**src/rtl/lsu_stage_if.sv**
```systemverilog
// lsu_stage_if: request, data-bus, writeback and fault signals of the
// load/store stage. The execute stage / memory model side uses "master",
// the LSU itself uses "slave". Data width mirrors XLEN from defines.vh.
interface lsu_stage_if;
  localparam int XLEN = 32;

  // execute-stage request
  logic            req_valid;
  logic            req_ready;
  logic [6:0]      opcode;
  logic [2:0]      funct3;
  logic [XLEN-1:0] addr;
  logic [XLEN-1:0] store_data;
  logic [4:0]      rd;

  // data bus
  logic            dmem_req;
  logic            dmem_we;
  logic [XLEN-1:0] dmem_addr;
  logic [XLEN-1:0] dmem_wdata;
  logic [3:0]      dmem_be;
  logic            dmem_ack;
  logic [XLEN-1:0] dmem_rdata;

  // writeback, fault, stall
  logic            wb_valid;
  logic [4:0]      wb_rd;
  logic [XLEN-1:0] wb_data;
  logic            fault;
  logic [XLEN-1:0] fault_addr;
  logic            busy;

  modport master (
    output req_valid, opcode, funct3, addr, store_data, rd, dmem_ack, dmem_rdata,
    input  req_ready, dmem_req, dmem_we, dmem_addr, dmem_wdata, dmem_be,
    input  wb_valid, wb_rd, wb_data, fault, fault_addr, busy
  );

  modport slave (
    input  req_valid, opcode, funct3, addr, store_data, rd, dmem_ack, dmem_rdata,
    output req_ready, dmem_req, dmem_we, dmem_addr, dmem_wdata, dmem_be,
    output wb_valid, wb_rd, wb_data, fault, fault_addr, busy
  );
endinterface

```
**src/rtl/lsu_stage.sv**
```systemverilog
// lsu_stage: single-outstanding load/store unit. IDLE accepts a request,
// BUS holds a data-bus access until ack (or timeout), RESP writes a load back.
// Optional feature: define LSU_MISALIGN_TRAP_EN to fault on misaligned
// half/word accesses; otherwise the low address bits are cleared to the
// access size and the access proceeds.
module lsu_stage #(
  parameter int TIMEOUT_CYCLES = 64
) (
  input logic       clk,
  input logic       rst_n,
  lsu_stage_if.slave bus
);
  localparam int XLEN = 32;
  localparam logic [6:0] OP_LOAD  = 7'b0000011;
  localparam logic [6:0] OP_STORE = 7'b0100011;
  localparam logic [7:0] WAIT_LAST = 8'(TIMEOUT_CYCLES - 1);

  typedef enum logic [1:0] {IDLE, BUS, RESP} state_t;

  state_t          state_reg;
  logic [7:0]      wait_cnt_reg;
  logic            is_load_reg;
  logic [2:0]      funct3_reg;
  logic [1:0]      offset_reg;
  logic [XLEN-1:0] addr_reg;
  logic [4:0]      rd_reg;

  logic            is_load;
  logic            is_store;
  logic            f3_legal;
  logic            addr_legal;
  logic            size_half;
  logic            size_word;
  logic [1:0]      offset_next;
  logic [3:0]      be_next;
  logic [XLEN-1:0] wdata_next;
  logic [7:0]      ld_byte;
  logic [15:0]     ld_half;
  logic [XLEN-1:0] load_data;

  assign bus.req_ready = (state_reg == IDLE);
  assign bus.busy      = (state_reg != IDLE);

  // Decode the presented request: kind, funct3 legality and access size.
  always_comb begin
    is_load   = (bus.opcode == OP_LOAD);
    is_store  = (bus.opcode == OP_STORE);
    size_half = (bus.funct3[1:0] == 2'b01);
    size_word = (bus.funct3[1:0] == 2'b10);
    f3_legal  = 1'b0;
    if (is_load) begin
      f3_legal = (bus.funct3 == 3'b000) || (bus.funct3 == 3'b001) || (bus.funct3 == 3'b010) ||
                 (bus.funct3 == 3'b100) || (bus.funct3 == 3'b101);
    end else if (is_store) begin
      f3_legal = (bus.funct3 == 3'b000) || (bus.funct3 == 3'b001) || (bus.funct3 == 3'b010);
    end
  end

  // Alignment policy: trap on misalignment, or silently clear the low bits.
  always_comb begin
`ifdef LSU_MISALIGN_TRAP_EN
    addr_legal = !((size_half && bus.addr[0]) || (size_word && (bus.addr[1:0] != 2'b00)));
`else
    addr_legal = 1'b1;
`endif
    if (size_word)      offset_next = 2'b00;
    else if (size_half) offset_next = {bus.addr[1], 1'b0};
    else                offset_next = bus.addr[1:0];
  end

  // Byte enables follow the (aligned) access size and offset.
  always_comb begin
    if (size_word)      be_next = 4'b1111;
    else if (size_half) be_next = 4'b0011 << offset_next;
    else                be_next = 4'b0001 << offset_next;
  end

  // Store data lanes: byte replicated x4, half replicated x2, word as-is.
  for (genvar gi = 0; gi < 4; gi++) begin : g_lane
    assign wdata_next[8*gi +: 8] =
        (bus.funct3[1:0] == 2'b00) ? bus.store_data[7:0] :
        (bus.funct3[1:0] == 2'b01) ? bus.store_data[8*(gi % 2) +: 8] :
                                     bus.store_data[8*gi +: 8];
  end

  // Load extraction from the returned word using the latched size/offset.
  always_comb begin
    ld_byte = bus.dmem_rdata[{offset_reg, 3'b000} +: 8];
    ld_half = offset_reg[1] ? bus.dmem_rdata[31:16] : bus.dmem_rdata[15:0];
    case (funct3_reg)
      3'b000:  load_data = {{24{ld_byte[7]}}, ld_byte};
      3'b001:  load_data = {{16{ld_half[15]}}, ld_half};
      3'b100:  load_data = {24'h0, ld_byte};
      3'b101:  load_data = {16'h0, ld_half};
      default: load_data = bus.dmem_rdata;
    endcase
  end

  // Control FSM with registered bus, writeback and fault outputs.
  always_ff @(posedge clk or negedge rst_n) begin
    if (!rst_n) begin
      state_reg      <= IDLE;
      wait_cnt_reg   <= 8'd0;
      is_load_reg    <= 1'b0;
      funct3_reg     <= 3'b000;
      offset_reg     <= 2'b00;
      addr_reg       <= '0;
      rd_reg         <= 5'd0;
      bus.dmem_req   <= 1'b0;
      bus.dmem_we    <= 1'b0;
      bus.dmem_addr  <= '0;
      bus.dmem_wdata <= '0;
      bus.dmem_be    <= 4'b0000;
      bus.wb_valid   <= 1'b0;
      bus.wb_rd      <= 5'd0;
      bus.wb_data    <= '0;
      bus.fault      <= 1'b0;
      bus.fault_addr <= '0;
    end else begin
      // wb_valid and fault are single-cycle pulses
      bus.wb_valid <= 1'b0;
      bus.fault    <= 1'b0;
      case (state_reg)
        IDLE: begin
          if (bus.req_valid && (is_load || is_store)) begin
            if (f3_legal && addr_legal) begin
              state_reg      <= BUS;
              wait_cnt_reg   <= 8'd0;
              is_load_reg    <= is_load;
              funct3_reg     <= bus.funct3;
              offset_reg     <= offset_next;
              addr_reg       <= bus.addr;
              rd_reg         <= bus.rd;
              bus.dmem_req   <= 1'b1;
              bus.dmem_we    <= is_store;
              bus.dmem_addr  <= {bus.addr[XLEN-1:2], 2'b00};
              bus.dmem_wdata <= is_store ? wdata_next : '0;
              bus.dmem_be    <= be_next;
            end else begin
              bus.fault      <= 1'b1;
              bus.fault_addr <= bus.addr;
            end
          end
        end
        BUS: begin
          if (bus.dmem_ack) begin
            state_reg    <= RESP;
            bus.dmem_req <= 1'b0;
            bus.dmem_we  <= 1'b0;
            if (is_load_reg) begin
              bus.wb_valid <= 1'b1;
              bus.wb_rd    <= rd_reg;
              bus.wb_data  <= load_data;
            end
          end else if (wait_cnt_reg == WAIT_LAST) begin
            state_reg      <= IDLE;
            bus.dmem_req   <= 1'b0;
            bus.dmem_we    <= 1'b0;
            bus.fault      <= 1'b1;
            bus.fault_addr <= addr_reg;
          end else begin
            wait_cnt_reg <= wait_cnt_reg + 8'd1;
          end
        end
        RESP: state_reg <= IDLE;
        default: state_reg <= IDLE;
      endcase
    end
  end
endmodule

```
**src/flat_wrapper.sv**
```systemverilog
// flat-port wrapper written by rule: the top's interface ports become plain ports
module lsu_stage_flat 
#(
  parameter int TIMEOUT_CYCLES = 64
)
  (clk, rst_n, bus_req_valid, bus_opcode, bus_funct3, bus_addr, bus_store_data, bus_rd, bus_dmem_ack, bus_dmem_rdata, bus_req_ready, bus_dmem_req, bus_dmem_we, bus_dmem_addr, bus_dmem_wdata, bus_dmem_be, bus_wb_valid, bus_wb_rd, bus_wb_data, bus_fault, bus_fault_addr, bus_busy);
  lsu_stage_if bus_i ();
  input logic clk;
  input logic rst_n;
  input wire logic [$bits(bus_i.req_valid)-1:0] bus_req_valid;
  input wire logic [$bits(bus_i.opcode)-1:0] bus_opcode;
  input wire logic [$bits(bus_i.funct3)-1:0] bus_funct3;
  input wire logic [$bits(bus_i.addr)-1:0] bus_addr;
  input wire logic [$bits(bus_i.store_data)-1:0] bus_store_data;
  input wire logic [$bits(bus_i.rd)-1:0] bus_rd;
  input wire logic [$bits(bus_i.dmem_ack)-1:0] bus_dmem_ack;
  input wire logic [$bits(bus_i.dmem_rdata)-1:0] bus_dmem_rdata;
  output wire logic [$bits(bus_i.req_ready)-1:0] bus_req_ready;
  output wire logic [$bits(bus_i.dmem_req)-1:0] bus_dmem_req;
  output wire logic [$bits(bus_i.dmem_we)-1:0] bus_dmem_we;
  output wire logic [$bits(bus_i.dmem_addr)-1:0] bus_dmem_addr;
  output wire logic [$bits(bus_i.dmem_wdata)-1:0] bus_dmem_wdata;
  output wire logic [$bits(bus_i.dmem_be)-1:0] bus_dmem_be;
  output wire logic [$bits(bus_i.wb_valid)-1:0] bus_wb_valid;
  output wire logic [$bits(bus_i.wb_rd)-1:0] bus_wb_rd;
  output wire logic [$bits(bus_i.wb_data)-1:0] bus_wb_data;
  output wire logic [$bits(bus_i.fault)-1:0] bus_fault;
  output wire logic [$bits(bus_i.fault_addr)-1:0] bus_fault_addr;
  output wire logic [$bits(bus_i.busy)-1:0] bus_busy;
  assign bus_i.req_valid = bus_req_valid;
  assign bus_i.opcode = bus_opcode;
  assign bus_i.funct3 = bus_funct3;
  assign bus_i.addr = bus_addr;
  assign bus_i.store_data = bus_store_data;
  assign bus_i.rd = bus_rd;
  assign bus_i.dmem_ack = bus_dmem_ack;
  assign bus_i.dmem_rdata = bus_dmem_rdata;
  assign bus_req_ready = bus_i.req_ready;
  assign bus_dmem_req = bus_i.dmem_req;
  assign bus_dmem_we = bus_i.dmem_we;
  assign bus_dmem_addr = bus_i.dmem_addr;
  assign bus_dmem_wdata = bus_i.dmem_wdata;
  assign bus_dmem_be = bus_i.dmem_be;
  assign bus_wb_valid = bus_i.wb_valid;
  assign bus_wb_rd = bus_i.wb_rd;
  assign bus_wb_data = bus_i.wb_data;
  assign bus_fault = bus_i.fault;
  assign bus_fault_addr = bus_i.fault_addr;
  assign bus_busy = bus_i.busy;
  lsu_stage #(.TIMEOUT_CYCLES(TIMEOUT_CYCLES)) u_core (.clk(clk), .rst_n(rst_n), .bus(bus_i));
endmodule
```
**config.mk**
```make
export PLATFORM = ihp-sg13g2
export DESIGN_NAME = lsu_stage_flat
export DESIGN_NICKNAME = d
export VERILOG_FILES = /design/src/rtl/lsu_stage_if.sv /design/src/rtl/lsu_stage.sv /design/src/flat_wrapper.sv
export SDC_FILE = /design/constraint.sdc
export NUM_CORES = 1
export LEC_CHECK = 0
export BUFFER_PORTS_ARGS = -buffer_cell sg13g2_buf_4
export CAP_MARGIN = 20
export CELL_PAD_IN_SITES_DETAIL_PLACEMENT = 0
export CELL_PAD_IN_SITES_GLOBAL_PLACEMENT = 1
export CORE_MARGIN = 20
export CORE_UTILIZATION = 38
export DETAILED_ROUTE_END_ITERATION = 12
export GPL_TIMING_DRIVEN = 0
export HOLD_SLACK_MARGIN = 0.08
export PLACE_DENSITY_LB_ADDON = 0.1
export SLEW_MARGIN = 20
export SYNTH_ARGS = -nofsm -noshare
export SYNTH_HDL_FRONTEND = slang
export SYNTH_SLANG_ARGS = --single-unit
```
**constraint.sdc**
```tcl
create_clock -name clk -period 1.37 [get_ports clk]
set_input_delay 0.274 -clock clk [delete_from_list [all_inputs] [get_ports clk]]
set_output_delay 0.274 -clock clk [all_outputs]
set_load 0.02 [all_outputs]
```
Yosys cells after proc, flatten, opt, wreduce, memory -nomap -nowiden
Cells that the tools add are included.
{"block": "totals", "reg_bits": 192, "word_cells": 104, "in_bits": 115, "output_inout_bits": 143}
{"block": "op_classes", "mux": 45, "n_reduce_logical": 18, "n_shift": 3, "add_sub_neg": 1, "n_eq_ne": 20}
{"op": "32-bit two-way mux", "n": 5}
{"op": "32-bit case mux with 4 select lines", "n": 1}
{"op": "8-bit two-way mux", "n": 9}
{"op": "32-bit case mux with 2 select lines", "n": 1}
{"op": "32-bit by 6-bit variable part select with 8-bit output", "n": 1}
{"op": "1-bit two-way mux", "n": 16}
{"op": "16-bit two-way mux", "n": 1}
{"op": "8-bit case mux with 2 select lines", "n": 1}
{"op": "3-bit == test, second input constant", "n": 4}
{"op": "2-bit two-way mux", "n": 5}
{"op": "5-bit AND reduction", "n": 2}
{"op": "3-bit AND reduction", "n": 3}
{"op": "8-bit by 1-bit adder with 8-bit output, second input constant", "n": 1}
{"op": "8-bit by 6-bit == test with 1-bit output, second input constant", "n": 1}
{"op": "4-bit two-way mux", "n": 2}
{"op": "7-bit by 2-bit == test with 1-bit output, second input constant", "n": 1}
{"op": "7-bit by 6-bit == test with 1-bit output, second input constant", "n": 1}
{"op": "3-bit by 1-bit == test with 1-bit output, second input constant", "n": 2}
{"op": "3-bit logical NOT", "n": 2}
{"op": "2-bit by 1-bit != test with 1-bit output, second input constant", "n": 3}
{"op": "2-bit != test, second input constant", "n": 3}
{"op": "1-bit case mux with 2 select lines", "n": 3}
{"op": "1-bit logical OR", "n": 5}
{"op": "2-bit by 1-bit == test with 1-bit output, second input constant", "n": 2}
{"op": "10 further kinds", "n": 12}

Logic depth before layout (Yosys ltp)
Gate-level depths: netlist of run 1.
{"block": "depth", "word_depth": 9, "depth_mapped": 9, "depth_no_buf": 5}

Worst setup path after synthesis of run 1
No wires, ideal clock.
{"block": "synth_timing", "kind": "input -> register", "startpoint": "input port bus_opcode[6]", "endpoint": "register u_core.addr_reg[2]", "t_required_ns": 1.248, "arrival_time_ns": 1.206, "path_stages": 8, "setup_ns": 0.122, "n_path_buf": 4, "slack_ns": 0.042, "cell_sequence": "nor4_2 > and4_1 > buf_8 > and3_1 > buf_8 > buf_16 > buf_16 > mux2_1"}
{"block": "synth_via", "elab_chain_len": 4, "word_cells_on_any_way": 7, "cone_classes": "eq/ne: 2; mux: 2; reduce/logical: 3"}
{"item": "start: declaration", "line": "flat_wrapper.sv:11", "source": "input wire logic [$bits(bus_i.opcode)-1:0] bus_opcode;"}
{"item": "7-bit by 6-bit == test with 1-bit output or 7-bit by 2-bit == test with 1-bit output (tied branches)", "line": "lsu_stage.sv:47, lsu_stage.sv:46"}
{"item": "1-bit two-way mux or 1-bit logical OR (tied branches)", "line": "lsu_stage.sv:54, lsu_stage.sv:125"}
{"item": "1-bit two-way mux or 1-bit logical AND (tied branches)", "line": "lsu_stage.sv:51, lsu_stage.sv:125"}
{"item": "3-bit AND reduction (no line) *"}
{"item": "end signal: assignment", "line": "lsu_stage.sv:132", "source": "addr_reg <= bus.addr;"}
{"item": "end: declaration", "line": "lsu_stage.sv:25", "source": "logic [XLEN-1:0] addr_reg;"}
Mark *: on every way between the ends. The rest lies on a longest branch, timed or not.
A chain may end at the register's enable or synchronous reset.

Final worst setup path of run 1
{"block": "layout_timing", "startpoint": "input port bus_opcode[6]", "endpoint": "register u_core.rd_reg[2]"}
{"block": "layout_via", "elab_chain_len": 4, "word_cells_on_any_way": 7, "cone_classes": "eq/ne: 2; mux: 2; reduce/logical: 3"}
{"item": "7-bit by 6-bit == test with 1-bit output or 7-bit by 2-bit == test with 1-bit output (tied branches)", "line": "lsu_stage.sv:47, lsu_stage.sv:46"}
{"item": "1-bit two-way mux or 1-bit logical OR (tied branches)", "line": "lsu_stage.sv:54, lsu_stage.sv:125"}
{"item": "1-bit two-way mux or 1-bit logical AND (tied branches)", "line": "lsu_stage.sv:51, lsu_stage.sv:125"}
{"item": "3-bit AND reduction (no line) *"}
{"item": "end signal: assignment", "line": "lsu_stage.sv:133", "source": "rd_reg <= bus.rd;"}
{"item": "end: declaration", "line": "lsu_stage.sv:26", "source": "logic [4:0] rd_reg;"}
Marked as above.

==> qor.csv, run 1 <==
metric,value,unit
result of the run,finished with violations,
failing checks,fanout limit,
worst clock skew,0.006351,ns
power per unit of standard cell area,631.3,nW/µm²
length in cells of the worst reg-to-reg path,9,
final routed DRC violation total,0,
CTS H-Tree Depth,5,
total leakage power,1228,nW
Horiz. Die Dim,235.9,µm
First-pass DRT Iterations,4,
detailed router's first-iteration violation count,253,
number of antenna violations at the first check in global routing,0,
cell area after technology mapping,14580,µm²
pin count of the biggest net entering global routing,17,
clock latency reported for the late side of the worst-skew pair,0.37,ns
gr ovfl total,0,
count of final setup violators,0,
post-route non-filler standard cell count,1172,
#FFs+latches synth,162,
post-layout net count,1287,
number of global-route vias before repair,7332,
data required time of the worst path,1.62,ns
Peak Freq,0.7601,GHz
total via count after detailed routing,6496,
sequential cell area fraction in the yosys report,54.45,%
final RePlAce weighted congestion,0.5583,
GRT Total Usage,8.985,%
share of the clock period used by the worst path after layout,96.03,%
Area after DPL,18760,µm²
fin crit period,1.316,ns
total of warnings raised by yosys,1,
Max Root-Sink Buffers,3,
ant diodes,0,
overall die height,235.9,µm
number of clock buffers inserted by TritonCTS,49,
final number of max-transition violations,0,
startpoint type of the worst setup path,primary input,
count of buffers from port buffering,254,
Detailed Place HPWL,29970,µm
final-report hold violation count,0,
clock slew at the register clock pins of the worst setup and hold paths,0.03,ns
number of different library cells in the post-synthesis netlist,31,
die area,55630,µm²
class of the tightest hold or removal check,primary input to flop,
sum of routed wire length over all layers,37870,µm
number of instances in the placed design,1066,
unrepaired setup endpoints after global routing,false,
arrival time of data at the critical path endpoint,1.56,ns
peak ir drop on the vdd network,0.01253,V
core outline area,37660,µm²
WS Path Type,primary input to flop,
hold path depth,3,
largest fanout on the critical path,8,
number of routed nets with antenna violations,0,
hold slack final,0.09850,ns
most common library cell in the layout ignoring fill and taps,buf_4,
fraction of final layout cells with drive strength greater than 1,31.74,%
Clk Tree Root Cell,buf_8,
area growth from synthesis to layout,46.25,%
syn avg cell area,19.59,µm²
TritonCTS sink count,162,
number of primary I/O pins,258,
wire length of the first global-routing pass,55600,µm
Core Rows,51,
"Design Area, Final",21320,µm²
number of instances in the synthesized netlist,744,
inserted tap cell count,0,
relative slew slack,87.64,%
max-fanout violation count,1,
endpoint kind of the worst setup timing path,flop,
"commonest cells after routing, fill and taps aside","264 x buf_4, 160 x dfrbpq_1, 125 x mux2_1",
starting density of the core,38.71,%
routed length per placed instance,32.32,µm
Slew @ Worst Pin,0.3099,ns
Via-to-Cell Ratio,5.543,
max cap viols,0,
TritonCTS clock tree,done,
## what timing repair did
item / CTS / global route
pin swaps: 0 / 5
hold buffers: 48 / 4
setup buffers: 1 / 3
endpoints found under the hold margin: 48 / 4
resized for setup: 28 / 18
endpoints found under the setup margin: 117 / 69
gates cloned: 0 / 0
## synthesized netlist by cell type
library cell	count	share of area, %
buf_16	7	2.2
a21oi_2	2	0.20
buf_4	3	0.30
nand2b_1	12	0.75
nand2_1	47	2.3
o21ai_1	69	4.3
a22oi_1	34	2.5
buf_8	17	2.8
nand2_2	1	0.075
nor3_1	4	0.25
nand3b_1	2	0.17
and4_1	2	0.20
and2_1	12	0.75
a21o_1	2	0.17
buf_1	53	2.6
nor2_2	2	0.15
nor2b_2	1	0.087
nor2b_1	12	0.75
a221oi_1	7	0.70
buf_2	4	0.25
dfrbpq_1	162	54
mux2_1	125	16
tielo	1	0.050
nor2_1	16	0.80
and3_1	1	0.087
nor4_1	3	0.22
inv_1	69	2.6
nand4_1	3	0.22
nor4_2	1	0.15
nand3_1	42	2.6
a21oi_1	28	1.7
## logic make-up (layout without fill, tap and decap cells)
logic type             Yosys count  count (layout)  synth area share (%)
other                            1               2               0.04979
flip-flops                     162             162                 54.45
AO/OA/AOI/OAI                  142             142                 9.639
buffers and inverters          153             580                 10.69
multiplexers                   125             125                 15.56
AND/OR/NAND/NOR                161             161                 9.610
## critical path, stage by stage
cell and delay [ns]:
buf_4 0.06, nor4_2 0.15, and4_1 0.18, buf_8 0.08, and3_1 0.14, buf_8 0.10
buf_16 0.07, buf_8 0.10, buf_16 0.09, buf_4 0.12, mux2_1 0.18
## layout make-up
type,instances,area (µm²)
timing repair buffer,377,5187
clock buffer,49,1504
tie,2,14.52
inverter,69,375.6
fill,1980,16340
sequential,162,7940
buffer,83,1178
multi-input combinational,428,5109
clock inverter,2,10.89
## through the flow
step,TNS (ns),power [mW],util (%),worst slack [ns]
after floorplan,0,7.515,-,0.04211
after global placement,-46.53,8.308,48.51,-0.2875
after detailed placement,-66.65,8.342,49.80,-0.8986
after CTS,0,13.52,56.19,0.0003616
after global routing,0,13.90,56.61,0.0001045
final,0,13.46,56.61,0.05433
## routing by layer
layer   global-route usage, %  vias to the layer above  wire length, µm
Metal2                  20.26                     2947            18780
Metal3                  16.06                       48            18770
Metal5                      0                        -                0
Metal1                      -                     3501                -
Metal4                      0                        0              328
## worst paths after layout
path                                       endpoint                start  slack (ns)
hold reg to reg                  u_core.addr_reg[1]   u_core.addr_reg[1]        0.28
setup reg to reg             u_core.bus.wb_data[24]  u_core.state_reg[0]        0.09
max in group asynchronous       u_core.addr_reg[12]                rst_n        0.35
setup / recovery                   u_core.rd_reg[2]        bus_opcode[6]        0.05
min in group asynchronous  u_core.bus.dmem_wdata[9]                rst_n        0.29
hold / removal             u_core.bus.dmem_wdata[7]    bus_store_data[7]         0.1
## where the power goes
part / internal, mW / switching [mW] / total (mW)
combinational: 0.842 / 0.689 / 1.53
clock: 3.47 / 1.61 / 5.07
sequential: 6.70 / 0.155 / 6.86
total: 11.0 / 2.45 / 13.5
(Power assumes the default switching activity.)
==> run 2, diff against run 1 <==
==> constraint.sdc (replaced) <==
create_clock -name clk -period 1.37 [get_ports clk]
set_input_delay 0.411 -clock clk [delete_from_list [all_inputs] [get_ports clk]]
set_output_delay 0.411 -clock clk [all_outputs]
set_load 0.02 [all_outputs]
==> qor.csv, run 2 (synthesis gave the netlist of run 1 again) <==
metric,value,unit,change
final RePlAce weighted congestion,0.5590,,was 0.5583
ant diodes,0,,unchanged
detailed router's first-iteration violation count,272,,was 253
clock slew at the register clock pins of the worst setup and hold paths,0.03,ns,about the same
startpoint type of the worst setup path,primary input,,unchanged
Core Rows,51,,unchanged
largest fanout on the critical path,8,,unchanged
WL Metal2,19250,µm,was 18780 µm
most common library cell in the layout ignoring fill and taps,buf_4,,unchanged
detailed-routed wire length on Metal4,181,µm,was 328 µm
final-report hold violation count,0,,unchanged
number of antenna violations at the first check in global routing,0,,unchanged
final routed DRC violation total,0,,unchanged
post-route non-filler standard cell count,1127,,was 1172
Final WS setup,0.01924,ns,was 0.05433 ns
number of primary I/O pins,258,,unchanged
clock latency reported for the late side of the worst-skew pair,0.37,ns,about the same
number of instances in the placed design,1065,,was 1066
WS Path Type,primary input to flop,,unchanged
core outline area,37660,µm²,unchanged
TritonCTS sink count,162,,unchanged
number of routed nets with antenna violations,0,,unchanged
number of global-route vias before repair,7081,,was 7332
GRT Total Usage,8.978,%,was 8.985%
total via count after detailed routing,6393,,was 6496
peak ir drop on the vdd network,0.01271,V,was 0.01253 V
post-layout net count,1242,,was 1287
Worst Hold Path EP,u_core.is_load_reg,,was u_core.bus.dmem_wdata[7]
final number of max-transition violations,0,,unchanged
worst clock skew,0.008321,ns,was 0.006351 ns
hold slack final,0.2127,ns,was 0.09850 ns
"commonest cells after routing, fill and taps aside","260 x buf_4, 161 x dfrbpq_1, 125 x mux2_1",,"was 264 x buf_4, 160 x dfrbpq_1, 125 x mux2_1"
routed length per placed instance,33.91,µm,was 32.32 µm
aggregate negative setup slack,0,ns,unchanged
"Cell Chain, Critical Path","buf_4, nor4_2, and4_2, and3_1, buf_8, buf_16, buf_8, buf_2, mux2_1",,"was buf_4, nor4_2, and4_1, buf_8, and3_1, buf_8, buf_16, buf_8, buf_16, buf_4, mux2_1"
pre-CTS WS,-1.033,ns,was -0.8986 ns
wire length of the first global-routing pass,55280,µm,was 55600 µm
die area,55630,µm²,unchanged
area growth from synthesis to layout,41.50,%,was 46.25%
pin count of the biggest net entering global routing,17,,unchanged
Detailed Place HPWL,30470,µm,was 29970 µm
data required time of the worst path,1.62,ns,about the same
Peak Freq,0.7403,GHz,was 0.7601 GHz
result of the run,finished with violations,,unchanged
endpoint kind of the worst setup timing path,flop,,unchanged
Clk Tree Root Cell,buf_8,,unchanged
Area after DPL,18750,µm²,was 18760 µm²
inserted tap cell count,0,,unchanged
total leakage power,1249,nW,was 1228 nW
delay contributed by the slowest stage of the critical path,0.23,ns,was 0.18 ns
Via-to-Cell Ratio,5.673,,was 5.543
fin crit period,1.351,ns,was 1.316 ns
length in cells of the worst reg-to-reg path,7,,was 9
count of final setup violators,0,,unchanged
cell at the slowest stage of the critical path,and4_2,,was and4_1
CTS H-Tree Depth,5,,unchanged
arrival time of data at the critical path endpoint,1.60,ns,was 1.56 ns
Detail Route Metal3 WL,18790,µm,was 18770 µm
most used cell along the critical path,buf_8,,unchanged
power after layout,13.38,mW,was 13.46 mW
startpoint of the worst hold path,bus_opcode[5],,was bus_store_data[7]
"Design Area, Final",20630,µm²,was 21320 µm²
relative slew slack,86.77,%,was 87.64%
Max Root-Sink Buffers,3,,unchanged
hold path depth,2,,was 3
class of the tightest hold or removal check,primary input to flop,,unchanged
number of hold buffers added after cts,0,,was 48
max cap viols,0,,unchanged
First-pass DRT Iterations,4,,unchanged
number of clock buffers inserted by TritonCTS,49,,unchanged
sum of routed wire length over all layers,38220,µm,was 37870 µm
overall die height,235.9,µm,unchanged
count of buffers from port buffering,254,,unchanged
TritonCTS clock tree,done,,unchanged
power per unit of standard cell area,648.9,nW/µm²,was 631.3 nW/µm²
max-fanout violation count,1,,unchanged
share of the clock period used by the worst path after layout,98.60,%,was 96.03%
capturing point of the worst reg2reg path,u_core.bus.fault_addr[13],,was u_core.bus.wb_data[24]
reg-to-reg startpoint,u_core.state_reg[0],,unchanged
end-of-flow core utilization,54.77,%,was 56.61%
fraction of final layout cells with drive strength greater than 1,33.27,%,was 31.74%
Filler cells,2055,,was 1980
Horiz. Die Dim,235.9,µm,unchanged
start point of the critical path,bus_opcode[6],,unchanged
failing checks,fanout limit,,unchanged
starting density of the core,38.71,%,unchanged
"reg-to-reg slack, setup",0.07,ns,was 0.09 ns
gr ovfl total,0,,unchanged
Slew @ Worst Pin,0.3318,ns,was 0.3099 ns
[run 2: cell types whose count changed in the layout (fill, tap and decap cells not counted), moves of 2 or more]
cell / before / now
dlygate4sd3_1: 52 / 0
buf_1: 100 / 104
buf_4: 264 / 260
buf_8: 54 / 58
buf_16: 23 / 25
[run 2: report_power, final]
group          switching (mW)  total (mW)  internal (mW)
clock network            1.62        5.09           3.47
logic                   0.676        1.44          0.763
registers               0.156        6.85           6.70
[run 2: final cells by class]
class / count / area (µm²) / share of cell area (%)
clock buffer: 49 / 1504 / 7.292
multi-input combinational: 428 / 5102 / 24.74
buffer: 82 / 1154 / 5.595
tie: 2 / 14.52 / 0.07037
clock inverter: 2 / 10.89 / 0.05278
inverter: 69 / 375.6 / 1.821
sequential: 162 / 7938 / 38.49
timing repair buffer: 333 / 4527 / 21.95
[run 2: worst max path at each step]
| stage | slack [ns] | depth (start not counted) | endpoint |
|---|---|---|---|
| 6_report | 0.02 | 9 | u_core.addr_reg[22] |
| 4_1_cts | 0.002 | 11 | u_core.bus.dmem_wdata[19] |
| 5_1_grt | -0.008 | 9 | u_core.bus.dmem_wdata[29] |
| 2_1_floorplan | -0.07 | 8 | u_core.addr_reg[2] |
| 3_5_place_dp | -1.03 | 12 | u_core.bus.dmem_wdata[23] |
| 3_3_place_gp | -0.45 | 1 | u_core.bus.fault_addr[13] |
[run 2: critical path, delay by kind of cell]
| kind | cells | cell delay, ns |
|---|---|---|
| buffers and inverters | 5 | 0.45 |
| muxes | 1 | 0.19 |
| and+or+nand+nor | 3 | 0.55 |
[run 2: repair_timing]
item	in CTS	in global routing
gates resized for setup	42	16
setup endpoints to repair	132	102
setup buffers	2	11
pin swaps	2	4
[run 2: metal layers]
layer   share of wire [%]  global-route usage (%)  up-vias
Metal4               0.47                       0        0
Metal1                  -                       -     3419
Metal3                 49                   16.01       34
Metal2                 50                   20.29     2940
Metal5                  0                       0        -
==> run 3, diff against run 2 <==
--- a/config.mk
+++ b/config.mk
@@ -5,12 +5,13 @@
 export SDC_FILE = /design/constraint.sdc
 export NUM_CORES = 1
 export LEC_CHECK = 0
+export ABC_AREA = 1
 export BUFFER_PORTS_ARGS = -buffer_cell sg13g2_buf_4
 export CAP_MARGIN = 20
 export CELL_PAD_IN_SITES_DETAIL_PLACEMENT = 0
 export CELL_PAD_IN_SITES_GLOBAL_PLACEMENT = 1
 export CORE_MARGIN = 20
-export CORE_UTILIZATION = 38
+export CORE_UTILIZATION = 37
 export DETAILED_ROUTE_END_ITERATION = 12
 export GPL_TIMING_DRIVEN = 0
 export HOLD_SLACK_MARGIN = 0.08
==> qor.csv, run 3 <==
metric,value,unit,change
endpoint kind of the worst setup timing path,flop,,unchanged
Detailed Place HPWL,34870,µm,was 30470 µm
max cap viols,0,,unchanged
class of the tightest hold or removal check,primary input to flop,,unchanged
final-report hold violation count,0,,unchanged
TritonCTS clock tree,done,,unchanged
portion of synthesized cell area occupied by the leading cell type,54.46,%,was 54.45%
hold path depth,2,,unchanged
#FFs+latches synth,162,,unchanged
sum of routed wire length over all layers,43700,µm,was 38220 µm
Core Rows,51,,unchanged
end-of-flow core utilization,56.56,%,was 54.77%
share of the clock period used by the worst path after layout,96.09,%,was 98.60%
post-layout net count,1521,,was 1242
WS Path Type,primary input to flop,,unchanged
number of instances in the placed design,1319,,was 1065
number of clock buffers inserted by TritonCTS,49,,unchanged
most common library cell in the layout ignoring fill and taps,buf_4,,unchanged
total leakage power,1210,nW,was 1249 nW
largest fanout on the critical path,8,,unchanged
core outline area,38220,µm²,was 37660 µm²
cell at the slowest stage of the critical path,buf_2,,was and4_2
startpoint type of the worst setup path,primary input,,unchanged
clock latency reported for the late side of the worst-skew pair,0.37,ns,about the same
count of final setup violators,0,,unchanged
CTS H-Tree Depth,5,,unchanged
total of warnings raised by yosys,1,,unchanged
cell taking the most area after synthesis,dfrbpq_1,,unchanged
relative slew slack,83.06,%,was 86.77%
Via-to-Cell Ratio,5.667,,was 5.673
"Cell Chain, Critical Path","buf_4, buf_8, buf_16, nand2_2, inv_2, a21oi_2, nand2_2, nor2_2, buf_1, nor2_2, buf_2, buf_2, nand3_1, nand2_1",,"was buf_4, nor4_2, and4_2, and3_1, buf_8, buf_16, buf_8, buf_2, mux2_1"
top flip-flop cell by instance count after synthesis,dfrbpq_1,,unchanged
overall die height,238.5,µm,was 235.9 µm
Peak Freq,0.7596,GHz,was 0.7403 GHz
number of instances in the synthesized netlist,979,,was 744
wire length of the first global-routing pass,64300,µm,was 55280 µm
peak ir drop on the vdd network,0.02726,V,was 0.01271 V
Horiz. Die Dim,238.5,µm,was 235.9 µm
"reg-to-reg slack, setup",0.06,ns,was 0.07 ns
gate family responsible for the most delay along the worst path,buffers and inverters,,was simple AND/OR/NAND/NOR gates
count of buffers from port buffering,255,,was 254
number of hold buffers added after cts,0,,unchanged
number of primary I/O pins,258,,unchanged
Slew @ Worst Pin,0.4247,ns,was 0.3318 ns
data required time of the worst path,1.62,ns,about the same
final RePlAce weighted congestion,0.5829,,was 0.5590
worst clock skew,0.005678,ns,was 0.008321 ns
power after layout,13.32,mW,was 13.38 mW
fraction of final layout cells with drive strength greater than 1,30.01,%,was 33.27%
startpoint of the worst hold path,bus_opcode[5],,unchanged
Clk Tree Root Cell,buf_8,,unchanged
inserted tap cell count,0,,unchanged
unrepaired setup endpoints after global routing,true,,
most frequently used cell type in the post-synthesis netlist,nand2_1,,was dfrbpq_1
"commonest cells after routing, fill and taps aside","272 x buf_4, 239 x nand2_1, 161 x dfrbpq_1",,"was 260 x buf_4, 161 x dfrbpq_1, 125 x mux2_1"
capturing point of the worst reg2reg path,u_core.bus.fault_addr[11],,was u_core.bus.fault_addr[13]
sequential cell area fraction in the yosys report,54.46,%,was 54.45%
die area,56860,µm²,was 55630 µm²
Max Root-Sink Buffers,3,,unchanged
starting density of the core,38.13,%,was 38.71%
area growth from synthesis to layout,48.33,%,was 41.50%
total via count after detailed routing,7968,,was 6393
clock slew at the register clock pins of the worst setup and hold paths,0.03,ns,about the same
TritonCTS sink count,162,,unchanged
First-pass DRT Iterations,4,,unchanged
gr ovfl total,0,,unchanged
power per unit of standard cell area,616.1,nW/µm²,was 648.9 nW/µm²
hold slack final,0.2054,ns,was 0.2127 ns
final number of max-transition violations,0,,unchanged
fin crit period,1.316,ns,was 1.351 ns
final routed DRC violation total,0,,unchanged
ant diodes,0,,unchanged
length in cells of the worst reg-to-reg path,13,,was 7
number of antenna violations at the first check in global routing,0,,unchanged
Worst Hold Path EP,u_core.is_load_reg,,unchanged
post-route non-filler standard cell count,1406,,was 1127
number of different library cells in the post-synthesis netlist,24,,was 31
failing checks,fanout limit,,unchanged
result of the run,finished with violations,,unchanged
reg-to-reg startpoint,u_core.state_reg[0],,unchanged
detailed router's first-iteration violation count,365,,was 272
pin count of the biggest net entering global routing,17,,unchanged
max-fanout violation count,1,,unchanged
delay contributed by the slowest stage of the critical path,0.16,ns,was 0.23 ns
syn avg cell area,14.89,µm²,was 19.59 µm²
cell types occupying the most area after synthesis,"dfrbpq_1 54%, nand2_1 12%, o21ai_1 8.5%, a21oi_1 4.1%, nor2_1 3.8%",,"was dfrbpq_1 54%, mux2_1 16%, o21ai_1 4.3%, buf_8 2.8%, buf_1 2.6%"
most common library cells after synthesis,"248 x nand2_1, 162 x dfrbpq_1, 136 x o21ai_1",,"was 162 x dfrbpq_1, 125 x mux2_1, 69 x inv_1, 69 x o21ai_1, 53 x buf_1"
routed length per placed instance,31.08,µm,was 33.91 µm
arrival time of data at the critical path endpoint,1.57,ns,was 1.60 ns
number of routed nets with antenna violations,0,,unchanged
number of global-route vias before repair,8586,,was 7081
GRT Total Usage,10.05,%,was 8.978%
cell area after technology mapping,14570,µm²,was 14580 µm²
Filler cells,2154,,was 2055
Buf/Inv on CP,7,,was 5
-- run 3: area by class of cell --
class,count,area (µm²),area share (%)
buffer,88,985.2,4.558
clock buffer,49,1504,6.958
clock inverter,2,10.89,0.05036
inverter,98,557.0,2.577
multi-input combinational,628,5380,24.89
sequential,162,7938,36.72
tie,2,14.52,0.06715
timing repair buffer,377,5227,24.18
-- run 3: worst max path at each step --
stage	slack [ns]	start	cells past startpoint	to
3_5_place_dp	-1.14	bus_funct3[1]	17	u_core.addr_reg[5]
6_report	0.05	bus_funct3[1]	14	u_core.bus.fault_addr[7]
4_1_cts	0.0004	bus_opcode[0]	11	u_core.bus.fault_addr[21]
3_3_place_gp	-0.46	rst_n	1	u_core.bus.wb_valid
5_1_grt	-0.03	u_core.wait_cnt_reg[0]	11	u_core.bus.fault_addr[6]
2_1_floorplan	0.01	bus_funct3[1]	12	u_core.rd_reg[0]
-- run 3: what timing repair did --
action	4_1_cts	5_1_grt
pin swaps	13	14
setup buffers	22	19
setup endpoints to repair	150	142
gates resized for setup	89	77
-- run 3: report_power, final --
part	switching, mW	internal [mW]
combinational	0.730	0.682
clock	1.63	3.47
sequential	0.105	6.71
total	2.46	10.9
-- run 3: cell families after synthesis --
group / Yosys count / synth area share, %
flip-flops: 162 / 54.46
buffers and inverters: 188 / 9.014
multiplexers: 9 / 1.121
AO/OA/AOI/OAI: 228 / 14.88
other: 1 / 0.04980
AND/OR/NAND/NOR: 391 / 20.48
-- run 3: metal layers --
metal   vias up  track usage, %  wire [µm]
Metal1     4138               -          -
Metal2     3754           23.02      21910
Metal3       76           17.67      21260
Metal4        0               0        537
Metal5        -               0          0
-- run 3: through the flow --
| step | setup WS, ns | cell area (µm²) | TNS (ns) |
|---|---|---|---|
| floorplan | 0.01401 | 14580 | 0 |
| global placement | -0.4600 | 18290 | -100.43 |
| detailed placement | -1.143 | 18900 | -110.84 |
| CTS | 0.0004405 | 21010 | 0 |
| global route | -0.02680 | 21620 | -0.3686 |
| finish | 0.05360 | 21620 | 0 |
